File: config.mk
export PLATFORM = asap7
export DESIGN_NAME = i2c_sclgen
export DESIGN_NICKNAME = d
export VERILOG_FILES = /design/src/rtl/i2c_sclgen.sv
export SDC_FILE = /design/constraint.sdc
export NUM_CORES = 1
export LEC_CHECK = 0
export BUFFER_PORTS_ARGS = -buffer_cell BUFx2_ASAP7_75t_R
export CELL_PAD_IN_SITES_DETAIL_PLACEMENT = 0
export CELL_PAD_IN_SITES_GLOBAL_PLACEMENT = 1
export CORE_MARGIN = 1.2
export CORE_UTILIZATION = 45
export CORNER = TC
export CTS_CLUSTER_DIAMETER = 25
export DETAILED_ROUTE_END_ITERATION = 10
export PLACE_DENSITY_LB_ADDON = 0.1
export SLEW_MARGIN = 20
export SYNTH_ARGS = -nofsm -noshare
export SYNTH_HDL_FRONTEND = slang
export SYNTH_SLANG_ARGS = --single-unit
File: constraint.sdc
# times in ps, capacitances in fF
create_clock -name clk -period 400 [get_ports clk]
set_input_delay 60 -clock clk [delete_from_list [all_inputs] [get_ports clk]]
set_output_delay 60 -clock clk [all_outputs]
set_load 2 [all_outputs]
File: src/rtl/i2c_sclgen.sv
// I2C master SCL generator: sequences low/high phases against an external divider,
// with byte-level hold, slave clock stretching and multi-master clock synchronisation.
module i2c_sclgen (
  input  logic       clk,
  input  logic       rst_an,
  input  logic       run,
  input  logic       hold,
  input  logic       zero,
  input  logic       scl_in,
  output logic [1:0] load,
  output logic       scl_oe,
  output logic       scl_rise,
  output logic       scl_fall,
  output logic       stretch,
  output logic       busy
);

  typedef enum logic [2:0] {
    IDLE, LOW_LD, LOW, HOLD, STRETCH, HIGH_LD, HIGH
  } state_t;

  state_t     state, stNext;
  logic [1:0] sclSync;
  logic       sclS;
  logic       firstCyc;

  assign sclS = sclSync[1];

  // Idle-high synchroniser so a released bus never looks like a low pulse out of reset.
  always_ff @(posedge clk or negedge rst_an) begin
    if (!rst_an) sclSync <= 2'b11;
    else         sclSync <= {sclSync[0], scl_in};
  end

  always_comb begin
    stNext = state;
    case (state)
      IDLE:    if (run) stNext = LOW_LD;
      LOW_LD:  stNext = LOW;
      LOW:     if (!firstCyc && zero) stNext = hold ? HOLD : STRETCH;
      HOLD:    if (!hold) stNext = STRETCH;
      STRETCH: if (sclS) stNext = HIGH_LD;
      HIGH_LD: stNext = HIGH;
      // Another master pulling SCL low ends our high phase early, regardless of the divider.
      HIGH: begin
        if (!firstCyc) begin
          if (!sclS)     stNext = LOW_LD;
          else if (zero) stNext = run ? LOW_LD : IDLE;
        end
      end
      default: stNext = IDLE;
    endcase
  end

  // Outputs are decoded from the next state so they line up with the registered state.
  always_ff @(posedge clk or negedge rst_an) begin
    if (!rst_an) begin
      state    <= IDLE;
      firstCyc <= 1'b0;
      load     <= 2'b00;
      scl_oe   <= 1'b0;
      scl_rise <= 1'b0;
      scl_fall <= 1'b0;
      stretch  <= 1'b0;
      busy     <= 1'b0;
    end else begin
      state    <= stNext;
      firstCyc <= (stNext != state);
      load     <= {stNext == HIGH_LD, stNext == LOW_LD};
      scl_oe   <= (stNext == LOW_LD) || (stNext == LOW) || (stNext == HOLD);
      scl_rise <= (stNext == HIGH_LD);
      scl_fall <= (stNext == LOW_LD);
      stretch  <= (stNext == STRETCH);
      busy     <= (stNext != IDLE);
    end
  end

endmodule

File: asap7_excerpts/config.mk
# From asap7/config.mk (excerpt)
# The design's config.mk overrides what is set with ?=.
export DONT_USE_CELLS          = *x1p*_ASAP7* *xp*_ASAP7*
export DONT_USE_CELLS          += SDF* ICG*
export IO_PLACER_H             ?= M4
export IO_PLACER_V             ?= M5
export PLACE_DENSITY ?= 0.60
export MIN_ROUTING_LAYER       ?= M2
export MIN_CLK_ROUTING_LAYER   ?= M4
export MAX_ROUTING_LAYER       ?= M7
File: asap7_excerpts/tech.lef
# From asap7/lef/asap7_tech_1x_201209.lef (excerpt)
LAYER M2
  TYPE ROUTING ;
  DIRECTION HORIZONTAL ;
  WIDTH 0.018 ;
  PITCH 0.045 0.036 ;
END M2
LAYER M3
  TYPE ROUTING ;
  DIRECTION VERTICAL ;
  PITCH 0.036 ;
  WIDTH 0.018 ;
END M3
LAYER M4
  TYPE ROUTING ;
  DIRECTION HORIZONTAL ;
  PITCH 0.048 ;
  WIDTH 0.024 ;
END M4
LAYER M5
  TYPE ROUTING ;
  DIRECTION VERTICAL ;
  PITCH 0.048 ;
  WIDTH 0.024 ;
END M5
LAYER M6
  TYPE ROUTING ;
  DIRECTION HORIZONTAL ;
  PITCH 0.064 ;
  WIDTH 0.032 ;
END M6
LAYER M7
  TYPE ROUTING ;
  DIRECTION VERTICAL ;
  PITCH 0.064 ;
  WIDTH 0.032 ;
  TYPE ROUTING ;
  DIRECTION VERTICAL ;
END M7
# From asap7/lef/asap7sc7p5t_28_R_1x_220121a.lef (excerpt)
SITE asap7sc7p5t
  CLASS CORE ;
  SIZE 0.054 BY 0.270 ;
END asap7sc7p5t
File: asap7_excerpts/setRC.tcl
# From asap7/setRC.tcl (excerpt)
# kohm/um and fF/um, for estimates until the routed wires are extracted.
set_layer_rc -layer M2 -resistance 4.62311E-02 -capacitance 1.84542E-01
set_layer_rc -layer M3 -resistance 3.63251E-02 -capacitance 1.53955E-01
set_layer_rc -layer M4 -resistance 2.03083E-02 -capacitance 1.89434E-01
set_layer_rc -layer M5 -resistance 1.93005E-02 -capacitance 1.71593E-01
set_layer_rc -layer M6 -resistance 1.18619E-02 -capacitance 1.76146E-01
set_layer_rc -layer M7 -resistance 1.25311E-02 -capacitance 1.47030E-01
set_wire_rc -signal -resistance 3.23151E-02 -capacitance 1.73323E-01
set_wire_rc -clock -resistance 5.13971E-02 -capacitance 1.44549E-01
File: asap7_excerpts/cells.lib
/* Excerpt of the cell library that the flow read, with its values unchanged. It holds, for a
   selection of cell families, the type with the most instances after synthesis of the first run.
   Some cells of the worst setup path after synthesis of the first run are included. Some of that
   path's arcs have their delay table, with only the index points near the path's slews and loads.
   Where several tables fit an arc's edges, the slowest sets its delay; tables that set no delay on
   this path are left out. Units and nominal conditions, the same in each file, are given once.
   Other cells, attributes and tables are omitted. */
/* asap7/lib/NLDM/asap7sc7p5t_AO_RVT_TT_nldm_211120.lib.gz */
library (asap7sc7p5t_AO_RVT_TT_nldm_211120) {
  delay_model : table_lookup;
  capacitive_load_unit (1,ff);
  leakage_power_unit : "1pW";
  time_unit : "1ps";
  voltage_unit : "1V";
  nom_temperature : 25;
  nom_voltage : 0.7;
  operating_conditions (PVT_0P7V_25C) {
    process : 1;
    temperature : 25;
    voltage : 0.7;
  }
  lu_table_template (delay_template_7x7_x1) {
    variable_1 : input_net_transition;
    variable_2 : total_output_net_capacitance;
  }
  cell (AO21x1_ASAP7_75t_R) {
    area : 0.08748;
    leakage_power () {
      value : 121.333;
    }
    pin (Y) {
      direction : output;
      function : "(A1 * A2) + (B)";
    }
    pin (A1) {
      direction : input;
      capacitance : 0.556025;
      rise_capacitance : 0.556025;
      fall_capacitance : 0.547479;
    }
    pin (A2) {
      direction : input;
      capacitance : 0.57002;
      rise_capacitance : 0.57002;
      fall_capacitance : 0.56961;
    }
    pin (B) {
      direction : input;
      capacitance : 0.570737;
      rise_capacitance : 0.56451;
      fall_capacitance : 0.570737;
    }
  }
  cell (AOI22x1_ASAP7_75t_R) {
    area : 0.1458;
    pin (Y) {
      direction : output;
      function : "(!A1 * !B1) + (!A1 * !B2) + (!A2 * !B1) + (!A2 * !B2)";
      timing () {
        related_pin : "A2";
        timing_sense : negative_unate;
        timing_type : combinational;
        when : "(A1 * !B1 * B2)";
        cell_fall (delay_template_7x7_x1) {
          index_1 ("20, 40");
          index_2 ("1.44, 2.88");
          values ( \
            "14.8723, 19.2558", \
            "19.1653, 25.1146" \
          );
        }
      }
    }
    pin (A1) {
      direction : input;
      capacitance : 1.07125;
      rise_capacitance : 1.07125;
      fall_capacitance : 1.05369;
    }
    pin (A2) {
      direction : input;
      capacitance : 1.20547;
      rise_capacitance : 1.20541;
      fall_capacitance : 1.20547;
    }
    pin (B1) {
      direction : input;
      capacitance : 0.977455;
      rise_capacitance : 0.977455;
      fall_capacitance : 0.976512;
    }
    pin (B2) {
      direction : input;
      capacitance : 1.12135;
      rise_capacitance : 1.10734;
      fall_capacitance : 1.12135;
    }
  }
}
/* asap7/lib/NLDM/asap7sc7p5t_INVBUF_RVT_TT_nldm_220122.lib.gz */
library (asap7sc7p5t_INVBUF_RVT_TT_nldm_211120) {
  lu_table_template (delay_template_7x7_x1) {
    variable_1 : input_net_transition;
    variable_2 : total_output_net_capacitance;
  }
  cell (INVx1_ASAP7_75t_R) {
    area : 0.04374;
    leakage_power () {
      value : 51.1588;
    }
    pin (Y) {
      direction : output;
      function : "!A";
      timing () {
        related_pin : "A";
        timing_sense : negative_unate;
        timing_type : combinational;
        cell_rise (delay_template_7x7_x1) {
          index_1 ("20, 40, 80");
          index_2 ("1.44, 2.88");
          values ( \
            "15.2686, 21.1646", \
            "20.6986, 28.2361", \
            "28.1233, 38.7407" \
          );
        }
      }
    }
    pin (A) {
      direction : input;
      capacitance : 0.619928;
      rise_capacitance : 0.619928;
      fall_capacitance : 0.619647;
    }
  }
  cell (INVx2_ASAP7_75t_R) {
    area : 0.05832;
    pin (Y) {
      direction : output;
      function : "!A";
      timing () {
        related_pin : "A";
        timing_sense : negative_unate;
        timing_type : combinational;
        cell_rise (delay_template_7x7_x1) {
          index_1 ("20, 40");
          index_2 ("1.44, 2.88");
          values ( \
            "11.0707, 14.8192", \
            "14.8689, 20.0835" \
          );
        }
      }
    }
    pin (A) {
      direction : input;
      capacitance : 1.19281;
      rise_capacitance : 1.19281;
      fall_capacitance : 1.19161;
    }
  }
}
/* asap7/lib/NLDM/asap7sc7p5t_OA_RVT_TT_nldm_211120.lib.gz */
library (asap7sc7p5t_OA_RVT_TT_nldm_211120) {
  lu_table_template (delay_template_7x7_x1) {
    variable_1 : input_net_transition;
    variable_2 : total_output_net_capacitance;
  }
  cell (OA211x2_ASAP7_75t_R) {
    area : 0.11664;
    pin (Y) {
      direction : output;
      function : "(A1 * B * C) + (A2 * B * C)";
      timing () {
        related_pin : "A1";
        timing_sense : positive_unate;
        timing_type : combinational;
        cell_rise (delay_template_7x7_x1) {
          index_1 ("10, 20, 40");
          index_2 ("2.88, 5.76, 11.52");
          values ( \
            "31.5952, 38.5085, 50.7298", \
            "34.6449, 41.5378, 53.7815", \
            "40.3988, 47.3054, 59.5607" \
          );
        }
      }
    }
    pin (A1) {
      direction : input;
      capacitance : 0.488092;
      rise_capacitance : 0.483123;
      fall_capacitance : 0.488092;
    }
    pin (A2) {
      direction : input;
      capacitance : 0.516908;
      rise_capacitance : 0.516651;
      fall_capacitance : 0.516908;
    }
    pin (B) {
      direction : input;
      capacitance : 0.393812;
      rise_capacitance : 0.393812;
      fall_capacitance : 0.387549;
    }
    pin (C) {
      direction : input;
      capacitance : 0.404454;
      rise_capacitance : 0.404454;
      fall_capacitance : 0.395856;
    }
  }
}
/* asap7/lib/NLDM/asap7sc7p5t_SEQ_RVT_TT_nldm_220123.lib */
library (asap7sc7p5t_SEQ_RVT_TT_nldm_220123) {
  lu_table_template (delay_template_7x7) {
    variable_1 : input_net_transition;
    variable_2 : total_output_net_capacitance;
  }
  cell (DFFASRHQNx1_ASAP7_75t_R) {
    area : 0.37908;
    leakage_power () {
      value : 288.555;
    }
    pin (QN) {
      direction : output;
      function : "IQN";
      timing () {
        related_pin : "CLK";
        timing_sense : non_unate;
        timing_type : rising_edge;
        cell_fall (delay_template_7x7) {
          index_1 ("5, 10");
          index_2 ("2.88, 5.76, 11.52");
          values ( \
            "67.2161, 80.6453, 102.26", \
            "68.9454, 82.3745, 103.994" \
          );
        }
      }
    }
    pin (CLK) {
      direction : input;
      capacitance : 0.462899;
      rise_capacitance : 0.462899;
      fall_capacitance : 0.461096;
    }
    pin (D) {
      direction : input;
      capacitance : 0.561679;
      rise_capacitance : 0.561679;
      fall_capacitance : 0.558755;
    }
    pin (RESETN) {
      direction : input;
      capacitance : 0.73979;
      rise_capacitance : 0.73979;
      fall_capacitance : 0.737324;
    }
    pin (SETN) {
      direction : input;
      capacitance : 1.07945;
      rise_capacitance : 1.07724;
      fall_capacitance : 1.07945;
    }
    ff (IQN,IQNN) {
      clear : "!SETN";
      clocked_on : "CLK";
      next_state : "!D";
      preset : "!RESETN";
    }
  }
}
/* asap7/lib/NLDM/asap7sc7p5t_SIMPLE_RVT_TT_nldm_211120.lib.gz */
library (asap7sc7p5t_SIMPLE_RVT_TT_nldm_211120) {
  lu_table_template (delay_template_7x7_x1) {
    variable_1 : input_net_transition;
    variable_2 : total_output_net_capacitance;
  }
  cell (AND5x1_ASAP7_75t_R) {
    area : 0.11664;
    pin (Y) {
      direction : output;
      function : "(A * B * C * D * E)";
      timing () {
        related_pin : "E";
        timing_sense : positive_unate;
        timing_type : combinational;
        cell_rise (delay_template_7x7_x1) {
          index_1 ("10, 20");
          index_2 ("5.76, 11.52");
          values ( \
            "61.6169, 85.1596", \
            "63.2084, 86.7433" \
          );
        }
      }
    }
    pin (A) {
      direction : input;
      capacitance : 0.515454;
      rise_capacitance : 0.513543;
      fall_capacitance : 0.515454;
    }
    pin (B) {
      direction : input;
      capacitance : 0.467662;
      rise_capacitance : 0.467662;
      fall_capacitance : 0.45698;
    }
    pin (C) {
      direction : input;
      capacitance : 0.466734;
      rise_capacitance : 0.466734;
      fall_capacitance : 0.454886;
    }
    pin (D) {
      direction : input;
      capacitance : 0.468173;
      rise_capacitance : 0.468173;
      fall_capacitance : 0.455267;
    }
    pin (E) {
      direction : input;
      capacitance : 0.505024;
      rise_capacitance : 0.505024;
      fall_capacitance : 0.491115;
    }
  }
}
# Word level (Yosys, flattened, before mapping)

Cells that the tools add are included.

Equal/unequal tests: 12
Mux-type cells: 10
Reductions and logical operators: 6

Operator list:

| cell                 | number |
|---|---|
| $mux W3              | 8 |
| $pmux W3 S7          | 1 |
| $eq A3 B3 Y1 const B | 5 |
| $eq A3 B2 Y1 const B | 4 |
| $eq A3 B1 Y1 const B | 2 |
| $logic_not A3 Y1     | 1 |
| $ne A3 B3 Y1         | 1 |
| $reduce_bool A3 Y1   | 1 |
| $logic_or A1 B1 Y1   | 2 |
| $logic_and A1 B1 Y1  | 1 |
| $logic_not A1 Y1     | 1 |
| $mux W1              | 1 |

Register bits after elaboration: 13
Input port bits: 6
Output and inout bits: 7
Word-level logic and storage cells: 37

# Longest topological paths before layout

Gate-level depths: netlist of the first run.

Word-level depth: 8
Depth in mapped cells: 5
Depth with buffers taken out: 5

# Worst setup path after synthesis of the first run

Ideal clock, no wire load.

Kind: register to register
Start: register state[0]
End: register stretch
Setup time: 24.2 ps
Arrival time: 204.8 ps
Data required time: 375.8 ps
Path slack: 170.9 ps
Cell stages (with the launch flop): 6
Path buffers: 0
Clock period less this slack: 229.1 ps
Cells stage by stage: DFFASRHQNx1 > INVx1 > OA211x2 > AOI22x1 > INVx2 > AND5x1

Elaborated cells on any way between the ends: 16

RTL lines:

| what                                 | line | RTL |
|---|---|---|
| start: declaration                   | 22   | `state_t state, stNext;` |
| start signal: assignment             | 67   | `state <= stNext;` |
| $eq A3 B3 Y1 (tied with other cells) | 37   | `case (state)` |
| $pmux W3 S7 *                        | 37   |  |
| net stNext[2]                        | 22   |  |
| $eq A3 B3 Y1 *                       | 73   | `stretch <= (stNext == STRETCH);` |
| end signal: assignment               | 73   |  |
| end: declaration                     | 14   | `output logic stretch,` |

The timed path passes the listed nets; every way through them passes the cells marked *.

# Worst setup path after layout of the first run

Ends and elaborated chain as after synthesis.

# Cells and area after synthesis of the first run, for the excerpt's cell types

Cells by type:

| library cell                  | number | area (µm²) |
|---|---|---|
| DFFASRHQNx1                   | 11     | 4.170 |
| INVx1                         | 11     | 0.481 |
| AO21x1                        | 4      | 0.350 |
| AND5x1                        | 2      | 0.233 |
| OA211x2                       | 2      | 0.233 |
| AOI22x1                       | 1      | 0.146 |
| INVx2                         | 1      | 0.058 |
| types not in the excerpt (14) | 23     | 2.391 |
| total                         | 55     | 8.063 |

# Slew, load and delay along the worst setup path after synthesis of the first run

Ideal clock, no wire load.

Kind: register to register
Launch clock arrival: 0.0 ps

Arc by arc:

| library cell | arc       | transitions  | input slew (ps) | output load (fF) | cell delay (ps) |
|---|---|---|---|---|---|
| DFFASRHQNx1  | CLK -> QN | rise -> fall | 0.0             | 4.39             | 72.5 |
| INVx1        | A -> Y    | fall -> rise | 47.8            | 1.44             | 22.2 |
| OA211x2      | A1 -> Y   | rise -> rise | 25.3            | 3.16             | 36.8 |
| AOI22x1      | A2 -> Y   | rise -> fall | 21.9            | 1.69             | 16.0 |
| INVx2        | A -> Y    | fall -> rise | 25.8            | 2.62             | 15.6 |
| AND5x1       | E -> Y    | rise -> rise | 17.8            | 0.56             | 41.6 |

Arrival time: 204.8 ps
Data required time: 375.8 ps
Path slack: 170.9 ps

==> flow_summary.yaml, run 1 <==
clock_tree:
  numClockSinks: 11
  clock_latency_ps: 40
  ctsLongestPathBuffers: 2
  cts_tree: "built"
  postCtsSetupBuffers: 0
  cts_resized: 0
  htree_num_levels: 1
  cts-root-buf: "BUFx2"
  cts_hold_buf: 0
  clk_pin_slew_ps: 21
  cts_inserted_buffers: 3
min_path:
  min_path_type: "in2async"
critical_path:
  critPathMaxFanout: 7
  end_kind: "flop"
  rr_startpoint: "state[0]$_DFF_PN0_"
  cp-startpoint: "state[0]$_DFF_PN0_"
  crit_arrival_ps: 263
  path_cells: "INVx1, OA211x2, AOI22x1, INVx2, AND5x1"
  cp_slowest_cell: "DFFASRHQNx1"
  critical_path.max_stage_delay_ps: 83
  worstPathRequired_ps: 423
  startpoint_type: "flop"
  critPathKind: "reg2reg"
route:
  finalWirelength_um: 128
  vias_per_cell: 5.11
  wl_per_cell_um: 1.19
  vias: 552
  route.detailed.drc: 0
  first_iter_violations: 8
  ant_nets: 0
  firstDrtPassIters: 2
sta:
  fmaxAchievable_mhz: 4160
  relSlewSlack_pct: 76.5
  tightest_slew_ps: 75.2
  finalWorstSetupSlack_ps: 160
  tns_ps: 0
  slew_viol_final: 0
  post-route-period-util_pct: 60.0
  finalSetupViolations: 0
  rsz0062_at_grt: "no"
  period_needed_ps: 240
  fin_worst_skew_ps: 3.11
  hold_violations: 0
die:
  fp.dieH_um: 6.63
  start_util_pct: 47.9
  num_rows: 15
  die_w_um: 6.63
  core_um2: 16.8
  ios: 13
  die-area_um2: 44.0
placement:
  place_ws_ps: 161
  dp_cells: 104
  place_area_um2: 9.96
  place.gp.congestion: 0.483
  detailed_place_hpwl_um: 105
  port_buffers: 12
pwr:
  switchingPower_uw: 60.3
  power-per-cell-area_nw_per_um2: 15400
  p_leak_nw: 6.14
  combPwrFrac_pct: 44.7
  p_seq_share_pct: 37.0
  p_sw_share_pct: 37.7
  p_clk_share_pct: 18.3
  irDropWorstVdd_uv: 4200
  intPower_uw: 99.5
global_routing:
  grt_pass1_wl_um: 229
  grt_usage_pct: 4.06
  overflow: 0
  first_global_vias: 539
  grt_max_degree: 12
flow_run:
  cap_violations: 0
yosys:
  synthTopCellsByCount: "11 x DFFASRHQNx1, 11 x INVx1, 4 x AO21x1, 4 x NAND2x1, 3 x AND2x2"
  ys_ff_latch: 11
  yosys_warnings: 1
  syn_area_per_cell_um2: 0.147
  netlist.area_leader.share_pct: 51.7
  synth_area_leader_cell: "DFFASRHQNx1"
  synth_area_um2: 8.06
  synth_cell_types: 21
  yosysSeqAreaShare_pct: 51.7
  synthFlopType: "DFFASRHQNx1"
  synthTopCellsByArea: "DFFASRHQNx1 52%, INVx1 6.0%, AO21x1 4.3%"
  netlist_instances: 55
  synthArstFlopShare_pct: 100
final_layout:
  fillers: 105
  instances_no_fill: 108
  post-route-util_pct: 61.6
  final_nets: 85
  drive_gt1_share_pct: 30.8
  area_growth_pct: 28.7
  final_area_um2: 10.4
  insertedDiodeCount: 0
status:
  outcome: "complete, no violations"
-- path summary, 6_finish.rpt --
check                                       end  slack, ps  depth (start not counted)
max                           stretch$_DFF_PN0_        160                          5
min                            scl_oe$_DFF_PN0_         16                          1
max reg2reg                   stretch$_DFF_PN0_        160                          5
min reg2reg                sclSync[1]$_DFF_PN1_         46                          1
max in group asynchronous  sclSync[0]$_DFF_PN1_        347                          1
min in group clk           sclSync[0]$_DFF_PN1_         18                          1
-- layer usage --
metal	up-vias	wire, um	track usage, %
M1	216	-	-
M2	299	46	7.91
M3	29	63	8.41
M4	8	14	2.15
M5	0	3	1.41
M6	0	0	0
M7	-	0	0
-- flip-flops by register name (all words and copies together), names as in the netlist --
signal,count
sclSync,2
state,3
stretch,1
busy,1
load,2
firstCyc,1
scl_oe,1
-- worst max-delay path, delay by kind of cell (launching register included) --
family | cells | cell delay, ps
buffers and inverters | 2 | 42
AOI/OAI and AO/OA | 2 | 55
DFF | 1 | 83
and+or+nand+nor | 1 | 42
-- cells by family after synthesis --
group           after synthesis  synth area share, %
compound gates               14                 21.2
buf+inv                      16                 11.6
flops                        11                 51.7
other cells                   1                0.542
simple gates                 13                 15.0
-- power groups by stage --
stage / Combinational (mW) / Sequential, mW / Clock, mW
after floorplan: 0.0636 / 0.0583 / 0
after global placement: 0.0718 / 0.0600 / 0
after detailed placement: 0.0715 / 0.0600 / 0
after CTS: 0.0718 / 0.0591 / 0.0297
after global routing: 0.0760 / 0.0601 / 0.0307
final: 0.0715 / 0.0591 / 0.0293
-- stage by stage --
step / hold WS (ps) / power [mW]
floorplan: 33.3 / 0.122
global placement: 47.1 / 0.132
detailed placement: 47.7 / 0.131
CTS: 16.8 / 0.161
global route: 16.1 / 0.167
finish: 15.8 / 0.160
-- layout make-up --
| type | count | area, um^2 | share of cell area [%] |
|---|---|---|---|
| timing repair buffer | 12 | 0.875 | 8.43 |
| inverter | 13 | 0.642 | 6.18 |
| tap | 30 | 0.875 | 8.43 |
| clock buffer | 4 | 0.423 | 4.07 |
| multi-input combinational | 27 | 2.92 | 28.1 |
| sequential | 11 | 4.17 | 40.2 |
| tie | 11 | 0.481 | 4.63 |
-- layout by cell type, fill, tap and decap left out --
master and count:
BUFx10 1, INVx2 1, OA31x2 1, OR3x1 2, AOI21x1 2, AO32x1 1
INVx5 1, AND5x1 2, OA211x2 2, NOR2x1 1, OR4x1 1, AND2x2 3
TIEHIx1 11, INVx1 11, OAI21x1 1, AO21x1 4, BUFx2 15, AOI22x1 1
NAND2x1 4, AO221x1 2, DFFASRHQNx1 11
Note: power is estimated with default switching activity, not from simulation.
==> run 2: changes to the inputs <==
--- a/config.mk
+++ b/config.mk
@@ -5,11 +5,12 @@
 export SDC_FILE = /design/constraint.sdc
 export NUM_CORES = 1
 export LEC_CHECK = 0
+export ABC_AREA = 1
 export BUFFER_PORTS_ARGS = -buffer_cell BUFx2_ASAP7_75t_R
 export CELL_PAD_IN_SITES_DETAIL_PLACEMENT = 0
 export CELL_PAD_IN_SITES_GLOBAL_PLACEMENT = 1
 export CORE_MARGIN = 1.2
-export CORE_UTILIZATION = 45
+export CORE_UTILIZATION = 44
 export CORNER = TC
 export CTS_CLUSTER_DIAMETER = 25
 export DETAILED_ROUTE_END_ITERATION = 10
==> constraint.sdc (replaced) <==
# times in ps, capacitances in fF
create_clock -name clk -period 230 [get_ports clk]
set_input_delay 34.5 -clock clk [delete_from_list [all_inputs] [get_ports clk]]
set_output_delay 34.5 -clock clk [all_outputs]
set_load 2 [all_outputs]
==> run 2 against run 1 <==
Effect of this change:
- power increased by 150%
- clock skew decreased by 0.44 ps
- worst hold slack got worse by 9.1 ps
- utilization decreased by 0.96 points
- area after synthesis increased by 38%
- register-to-register slack got worse by 150 ps
- cell area increased by 41%
- cell count increased by 38%
- die area increased by 25%
- sequential cell count unchanged
- largest power group unchanged
- highest routed layer unchanged
==> flow_summary.yaml, run 2 <==
status:
  outcome: "complete, no violations"
sta:
  relSlewSlack_pct: 83.8
  finalWorstSetupSlack_ps: 7.16
  post-route-period-util_pct: 96.9
  slew_viol_final: 0
  whs_ps: 6.70
  finalSetupViolations: 0
  period_needed_ps: 223
  fmaxAchievable_mhz: 4490
  hold_violations: 0
  rsz0062_at_grt: "yes"
  tightest_slew_ps: 51.8
  fin_worst_skew_ps: 2.67
die:
  ios: 13
  die_w_um: 7.43
  core_um2: 24.1
  die-area_um2: 55.2
  fp.dieH_um: 7.43
  start_util_pct: 46.1
  num_rows: 18
yosys:
  synthTopCellsByCount: "15 x INVx1, 11 x DFFASRHQNx1, 9 x NOR2x1"
  netlist.area_leader.share_pct: 37.5
  synth_cell_types: 21
  syn_area_per_cell_um2: 0.143
  yosysSeqAreaShare_pct: 37.5
  synthArstFlopShare_pct: 100
  synthFlopType: "DFFASRHQNx1"
  synth_area_leader_cell: "DFFASRHQNx1"
  yosys_warnings: 1
  netlist_instances: 78
  synthTopCellsByArea: "DFFASRHQNx1 37%, NOR2x1 7.1%, INVx1 5.9%"
  synth_most_common_cell: "INVx1"
  synth_area_um2: 11.1
  ys_ff_latch: 11
route:
  firstDrtPassIters: 2
  vias_per_cell: 4.60
  vias: 686
  wl_per_cell_um: 1.12
  finalWirelength_um: 167
  ant_nets: 0
  first_iter_violations: 14
  route.detailed.drc: 0
global_routing:
  overflow: 0
  grt_max_degree: 12
  grt_pass1_wl_um: 288
  first_global_vias: 676
  grt_usage_pct: 4.04
final_layout:
  fillers: 154
  final_nets: 120
  insertedDiodeCount: 0
  top_register: "state"
  mostFrequentLayoutCell: "BUFx2"
  layout_common_cells: "18 x BUFx2, 13 x INVx1, 11 x DFFASRHQNx1, 11 x TIEHIx1, 8 x BUFx3"
  largestRegisters: "state (3), load (2), sclSync (2)"
  drive_gt1_share_pct: 39.8
  area_growth_pct: 31.7
  largest_reg_flops: 3
critical_path:
  startpoint_type: "flop"
  r2r_cells: 7
  cpMostUsedCell: "NAND2x1"
  crit_arrival_ps: 244
  reg2reg_to: "firstCyc$_DFF_PN0_"
  worstPathRequired_ps: 251
  critPathKind: "reg2reg"
  path_cells: "BUFx6f, INVx2, NAND2x1, AO21x1, NAND2x1, NOR2x2, OAI21x1"
  end_kind: "flop"
  cp_num_buf_inv: 2
  cp_top_family: "flip-flops"
  cp_slowest_cell: "DFFASRHQNx1"
  rr_startpoint: "state[2]$_DFF_PN0_"
  critPathMaxFanout: 7
  critical_path.max_stage_delay_ps: 62
  r2r_slack_ps: 7
placement:
  place.gp.congestion: 0.490
  place_ws_ps: -3.56
  port_buffers: 12
  detailed_place_hpwl_um: 140
pwr:
  p_clk_share_pct: 9.1
  intPower_uw: 210
  power-per-cell-area_nw_per_um2: 26900
  combPwrFrac_pct: 67.7
  p_sw_share_pct: 46.7
  irDropWorstVdd_uv: 8720
  p_seq_share_pct: 23.3
  switchingPower_uw: 184
  power_uw: 394
  p_leak_nw: 9.88
min_path:
  min_path_type: "in2async"
clock_tree:
  ctsLongestPathBuffers: 2
  numClockSinks: 11
  cts_tree: "built"
  cts_inserted_buffers: 3
  htree_num_levels: 1
  cts-root-buf: "BUFx2"
  clock_latency_ps: 40
  clk_pin_slew_ps: 20
flow_run:
  cap_violations: 0
[run 2: changes by cell type in the layout (fill, tap and decap cells not counted), sizes merged, moves of 5 or more]
cell,previous run,this run
NOR2,1,12
NAND2,4,9
INV,13,18
BUF,16,30
NAND3,0,6
[run 2: cells by family (layout without fill, tap and decap cells)]
family	Yosys count	in the layout	synth area share [%]
AOI/OAI and AO/OA	11	11	11.5
buffers and inverters	23	48	14.5
DFF	11	11	37.5
other	1	11	0.393
and+or+nand+nor	32	32	36.0
[run 2: power groups by stage]
stage          Combinational, mW  Clock (mW)  Sequential (mW)
2_1_floorplan              0.206           0           0.0906
3_3_place_gp               0.247           0           0.0928
3_5_place_dp               0.248           0           0.0928
4_1_cts                    0.249      0.0355           0.0914
5_1_grt                    0.281      0.0376           0.0933
6_report                   0.266      0.0356           0.0916
[run 2: per-layer routing]
metal | wire, um | up-vias | GRT usage [%]
M7 | 0 | - | 0
M5 | 9 | 0 | 2.15
M4 | 10 | 8 | 1.96
M3 | 83 | 24 | 7.43
M2 | 64 | 366 | 8.38
M6 | 0 | 0 | 0
M1 | - | 288 | -
[run 2: per-stage QoR]
stage	cells	TNS (ps)	util, %	cell area [um^2]
floorplan	88	-8.87	-	11.5
finish	149	0	60.7	14.7
global placement	140	-2.26	56.9	13.7
detailed placement	140	-5.24	56.9	13.7
global route	149	-1.93	60.7	14.7
CTS	146	0	58.8	14.2
[run 2: cell type report]
class	count	area (um^2)	share of cell area [%]
timing repair buffer	26	2.30	15.7
sequential	11	4.17	28.5
inverter	18	0.948	6.47
tie	11	0.481	3.28
multi-input combinational	43	5.41	36.9
tap	36	1.05	7.16
clock buffer	4	0.292	1.99
[run 2: repair_timing]
item,4_1_cts,5_1_grt
hold endpoints to repair,12,0
gates resized for setup,0,4
setup endpoints to repair,1,5
pin swaps,1,0
hold buffers,2,0
setup buffers,0,3
[run 2: worst max-delay path by stage]
stage	start	to	slack, ps	depth (start not counted)
after floorplan	state[1]$_DFF_PN0_	busy$_DFF_PN0_	-7	8
after global placement	firstCyc$_DFF_PN0_	stretch$_DFF_PN0_	-1	6
after detailed placement	firstCyc$_DFF_PN0_	stretch$_DFF_PN0_	-4	6
after CTS	firstCyc$_DFF_PN0_	stretch$_DFF_PN0_	0.1	6
after global routing	firstCyc$_DFF_PN0_	stretch$_DFF_PN0_	-1	6
final	state[2]$_DFF_PN0_	firstCyc$_DFF_PN0_	7	7
==> run 3: changes to the inputs <==
--- a/config.mk
+++ b/config.mk
@@ -5,16 +5,16 @@
 export SDC_FILE = /design/constraint.sdc
 export NUM_CORES = 1
 export LEC_CHECK = 0
-export ABC_AREA = 1
 export BUFFER_PORTS_ARGS = -buffer_cell BUFx2_ASAP7_75t_R
 export CELL_PAD_IN_SITES_DETAIL_PLACEMENT = 0
 export CELL_PAD_IN_SITES_GLOBAL_PLACEMENT = 1
 export CORE_MARGIN = 1.2
-export CORE_UTILIZATION = 44
+export CORE_UTILIZATION = 41
 export CORNER = TC
 export CTS_CLUSTER_DIAMETER = 25
 export DETAILED_ROUTE_END_ITERATION = 10
 export PLACE_DENSITY_LB_ADDON = 0.1
+export SKIP_CTS_REPAIR_TIMING = 1
 export SLEW_MARGIN = 20
 export SYNTH_ARGS = -nofsm -noshare
 export SYNTH_HDL_FRONTEND = slang
==> run 3 against run 2 <==
Effect of this change:
- global-route usage down 0.11 points
- power decreased by 26%
- critical path depth is 1 lower
- cell count decreased by 21%
- worst setup slack gained 0.55 ps
- cell area decreased by 24%
- clock-buffer cell count stayed put
- highest routed layer unchanged
- first-iteration DRC count fell by 71%
- non-clock buffer count fell by 4
- clock skew is 0.40 ps higher
- largest power group unchanged
- largest cell class is now registers
- via count shrank 14%
==> flow_summary.yaml, run 3 (synthesized netlist as in run 1, its figures left out) <==
status:
  outcome: "complete, no violations"
die:
  die-area_um2: 46.7
  start_util_pct: 45.5
  fp.dieH_um: 6.83
  ios: 13
  die_w_um: 6.83
  core_um2: 17.7
  num_rows: 15
final_layout:
  drive_gt1_share_pct: 38.6
  post-route-util_pct: 63.0
  top_register: "state"
  final_nets: 95
  mostFrequentLayoutCell: "BUFx2"
  final_area_um2: 11.2
  largest_reg_flops: 3
  area_growth_pct: 38.3
  layout_common_cells: "18 x BUFx2, 11 x INVx1, 11 x DFFASRHQNx1, 11 x TIEHIx1, 7 x BUFx3"
  insertedDiodeCount: 0
  largestRegisters: "state (3), load (2), sclSync (2)"
sta:
  slew_viol_final: 0
  post-route-period-util_pct: 96.7
  rsz0062_at_grt: "no"
  tns_ps: 0
  relSlewSlack_pct: 84.4
  period_needed_ps: 222
  tightest_slew_ps: 49.9
  finalSetupViolations: 0
  fin_worst_skew_ps: 3.07
  fmaxAchievable_mhz: 4500
  hold_violations: 0
critical_path:
  cp_top_family: "flip-flops"
  path_cells: "BUFx3, OAI21x1, AO21x1, AOI22x1, INVx2, AND5x1"
  worstPathRequired_ps: 251
  crit_arrival_ps: 243
  rr_startpoint: "sclSync[1]$_DFF_PN1_"
  startpoint_type: "flop"
  critPathKind: "reg2reg"
  cp_slowest_cell: "DFFASRHQNx1"
  critical_path.max_stage_delay_ps: 72
  r2r_cells: 6
  reg2reg_to: "stretch$_DFF_PN0_"
  critPathMaxFanout: 4
  cp_num_buf_inv: 2
  end_kind: "flop"
  r2r_slack_ps: 8
route:
  first_iter_violations: 4
  firstDrtPassIters: 3
  ant_nets: 0
  route.detailed.drc: 0
  vias: 588
  wl_per_cell_um: 1.13
  finalWirelength_um: 133
  vias_per_cell: 4.98
placement:
  place_area_um2: 10.5
  place.gp.congestion: 0.512
  port_buffers: 12
  detailed_place_hpwl_um: 114
pwr:
  irDropWorstVdd_uv: 7210
  power-per-cell-area_nw_per_um2: 26200
  p_leak_nw: 7.05
clock_tree:
  cts_tree: "built"
  clock_latency_ps: 40
  htree_num_levels: 1
  numClockSinks: 11
  cts-root-buf: "BUFx2"
  clk_pin_slew_ps: 20
  ctsLongestPathBuffers: 2
  cts_inserted_buffers: 3
global_routing:
  first_global_vias: 546
  grt_max_degree: 12
  overflow: 0
  grt_usage_pct: 3.93
  grt_pass1_wl_um: 222
min_path:
  min_path_type: "in2async"
flow_run:
  cap_violations: 0
-- run 3: changes by cell type in the layout (fill, tap and decap cells not counted), sizes merged, moves of 4 or more --
cell / before / now
BUF: 30 / 26
INV: 18 / 13
NAND2: 9 / 4
NAND3: 6 / 0
NOR2: 12 / 1
-- run 3: area by class of cell --
| cell class | instances | area (um^2) |
|---|---|---|
| Clock buffer | 4 | 0.292 |
| Fill cell | 110 | 6.56 |
| Inverter | 13 | 0.642 |
| Multi-Input combinational cell | 27 | 2.92 |
| Sequential cell | 11 | 4.17 |
| Tap cell | 30 | 0.875 |
| Tie cell | 11 | 0.481 |
| Timing Repair Buffer | 22 | 1.78 |
-- run 3: how the worst max path moves through the flow --
stage | slack (ps) | depth (start not counted) | startpoint | endpoint
finish | 8 | 6 | sclSync[1]$_DFF_PN1_ | stretch$_DFF_PN0_
global route | 0.6 | 6 | sclSync[1]$_DFF_PN1_ | stretch$_DFF_PN0_
global placement | 5 | 5 | firstCyc$_DFF_PN0_ | stretch$_DFF_PN0_
floorplan | 0.9 | 5 | state[0]$_DFF_PN0_ | stretch$_DFF_PN0_
detailed placement | 6 | 6 | firstCyc$_DFF_PN0_ | stretch$_DFF_PN0_
CTS | 5 | 4 | sclSync[1]$_DFF_PN1_ | scl_oe$_DFF_PN0_
-- run 3: per-layer routing --
metal / part of all wire [%] / global-route usage (%) / wire (um) / vias to the layer above
M3: 51 / 8.47 / 68 / 30
M6: 0 / 0 / 0 / 0
M7: 0 / 0 / 0 / -
M5: 3.0 / 1.57 / 4 / 0
M4: 11 / 2.19 / 15 / 6
M2: 33 / 6.95 / 44 / 316
M1: - / - / - / 236
-- run 3: worst register-to-register path: stages (launching register included) --
cell and delay (ps):
DFFASRHQNx1 72, BUFx3 29, OAI21x1 12, AO21x1 21, AOI22x1 15, INVx2 13
AND5x1 42
-- run 3: stage by stage --
step	setup WS (ps)	hold WS, ps	total power, mW	cells
detailed placement	5.50	38.6	0.254	110
finish	7.70	6.54	0.292	118
global placement	5.04	38.4	0.254	110
floorplan	0.931	7.83	0.212	65
global route	0.600	6.46	0.305	118
CTS	4.89	-8.92	0.288	114
-- run 3: where the power goes --
| group | internal (mW) | switching [mW] | total, mW |
|---|---|---|---|
| clock | 0.0176 | 0.0176 | 0.0352 |
| combinational | 0.0836 | 0.0812 | 0.165 |
| sequential | 0.0816 | 0.0102 | 0.0918 |
| total | 0.183 | 0.109 | 0.292 |
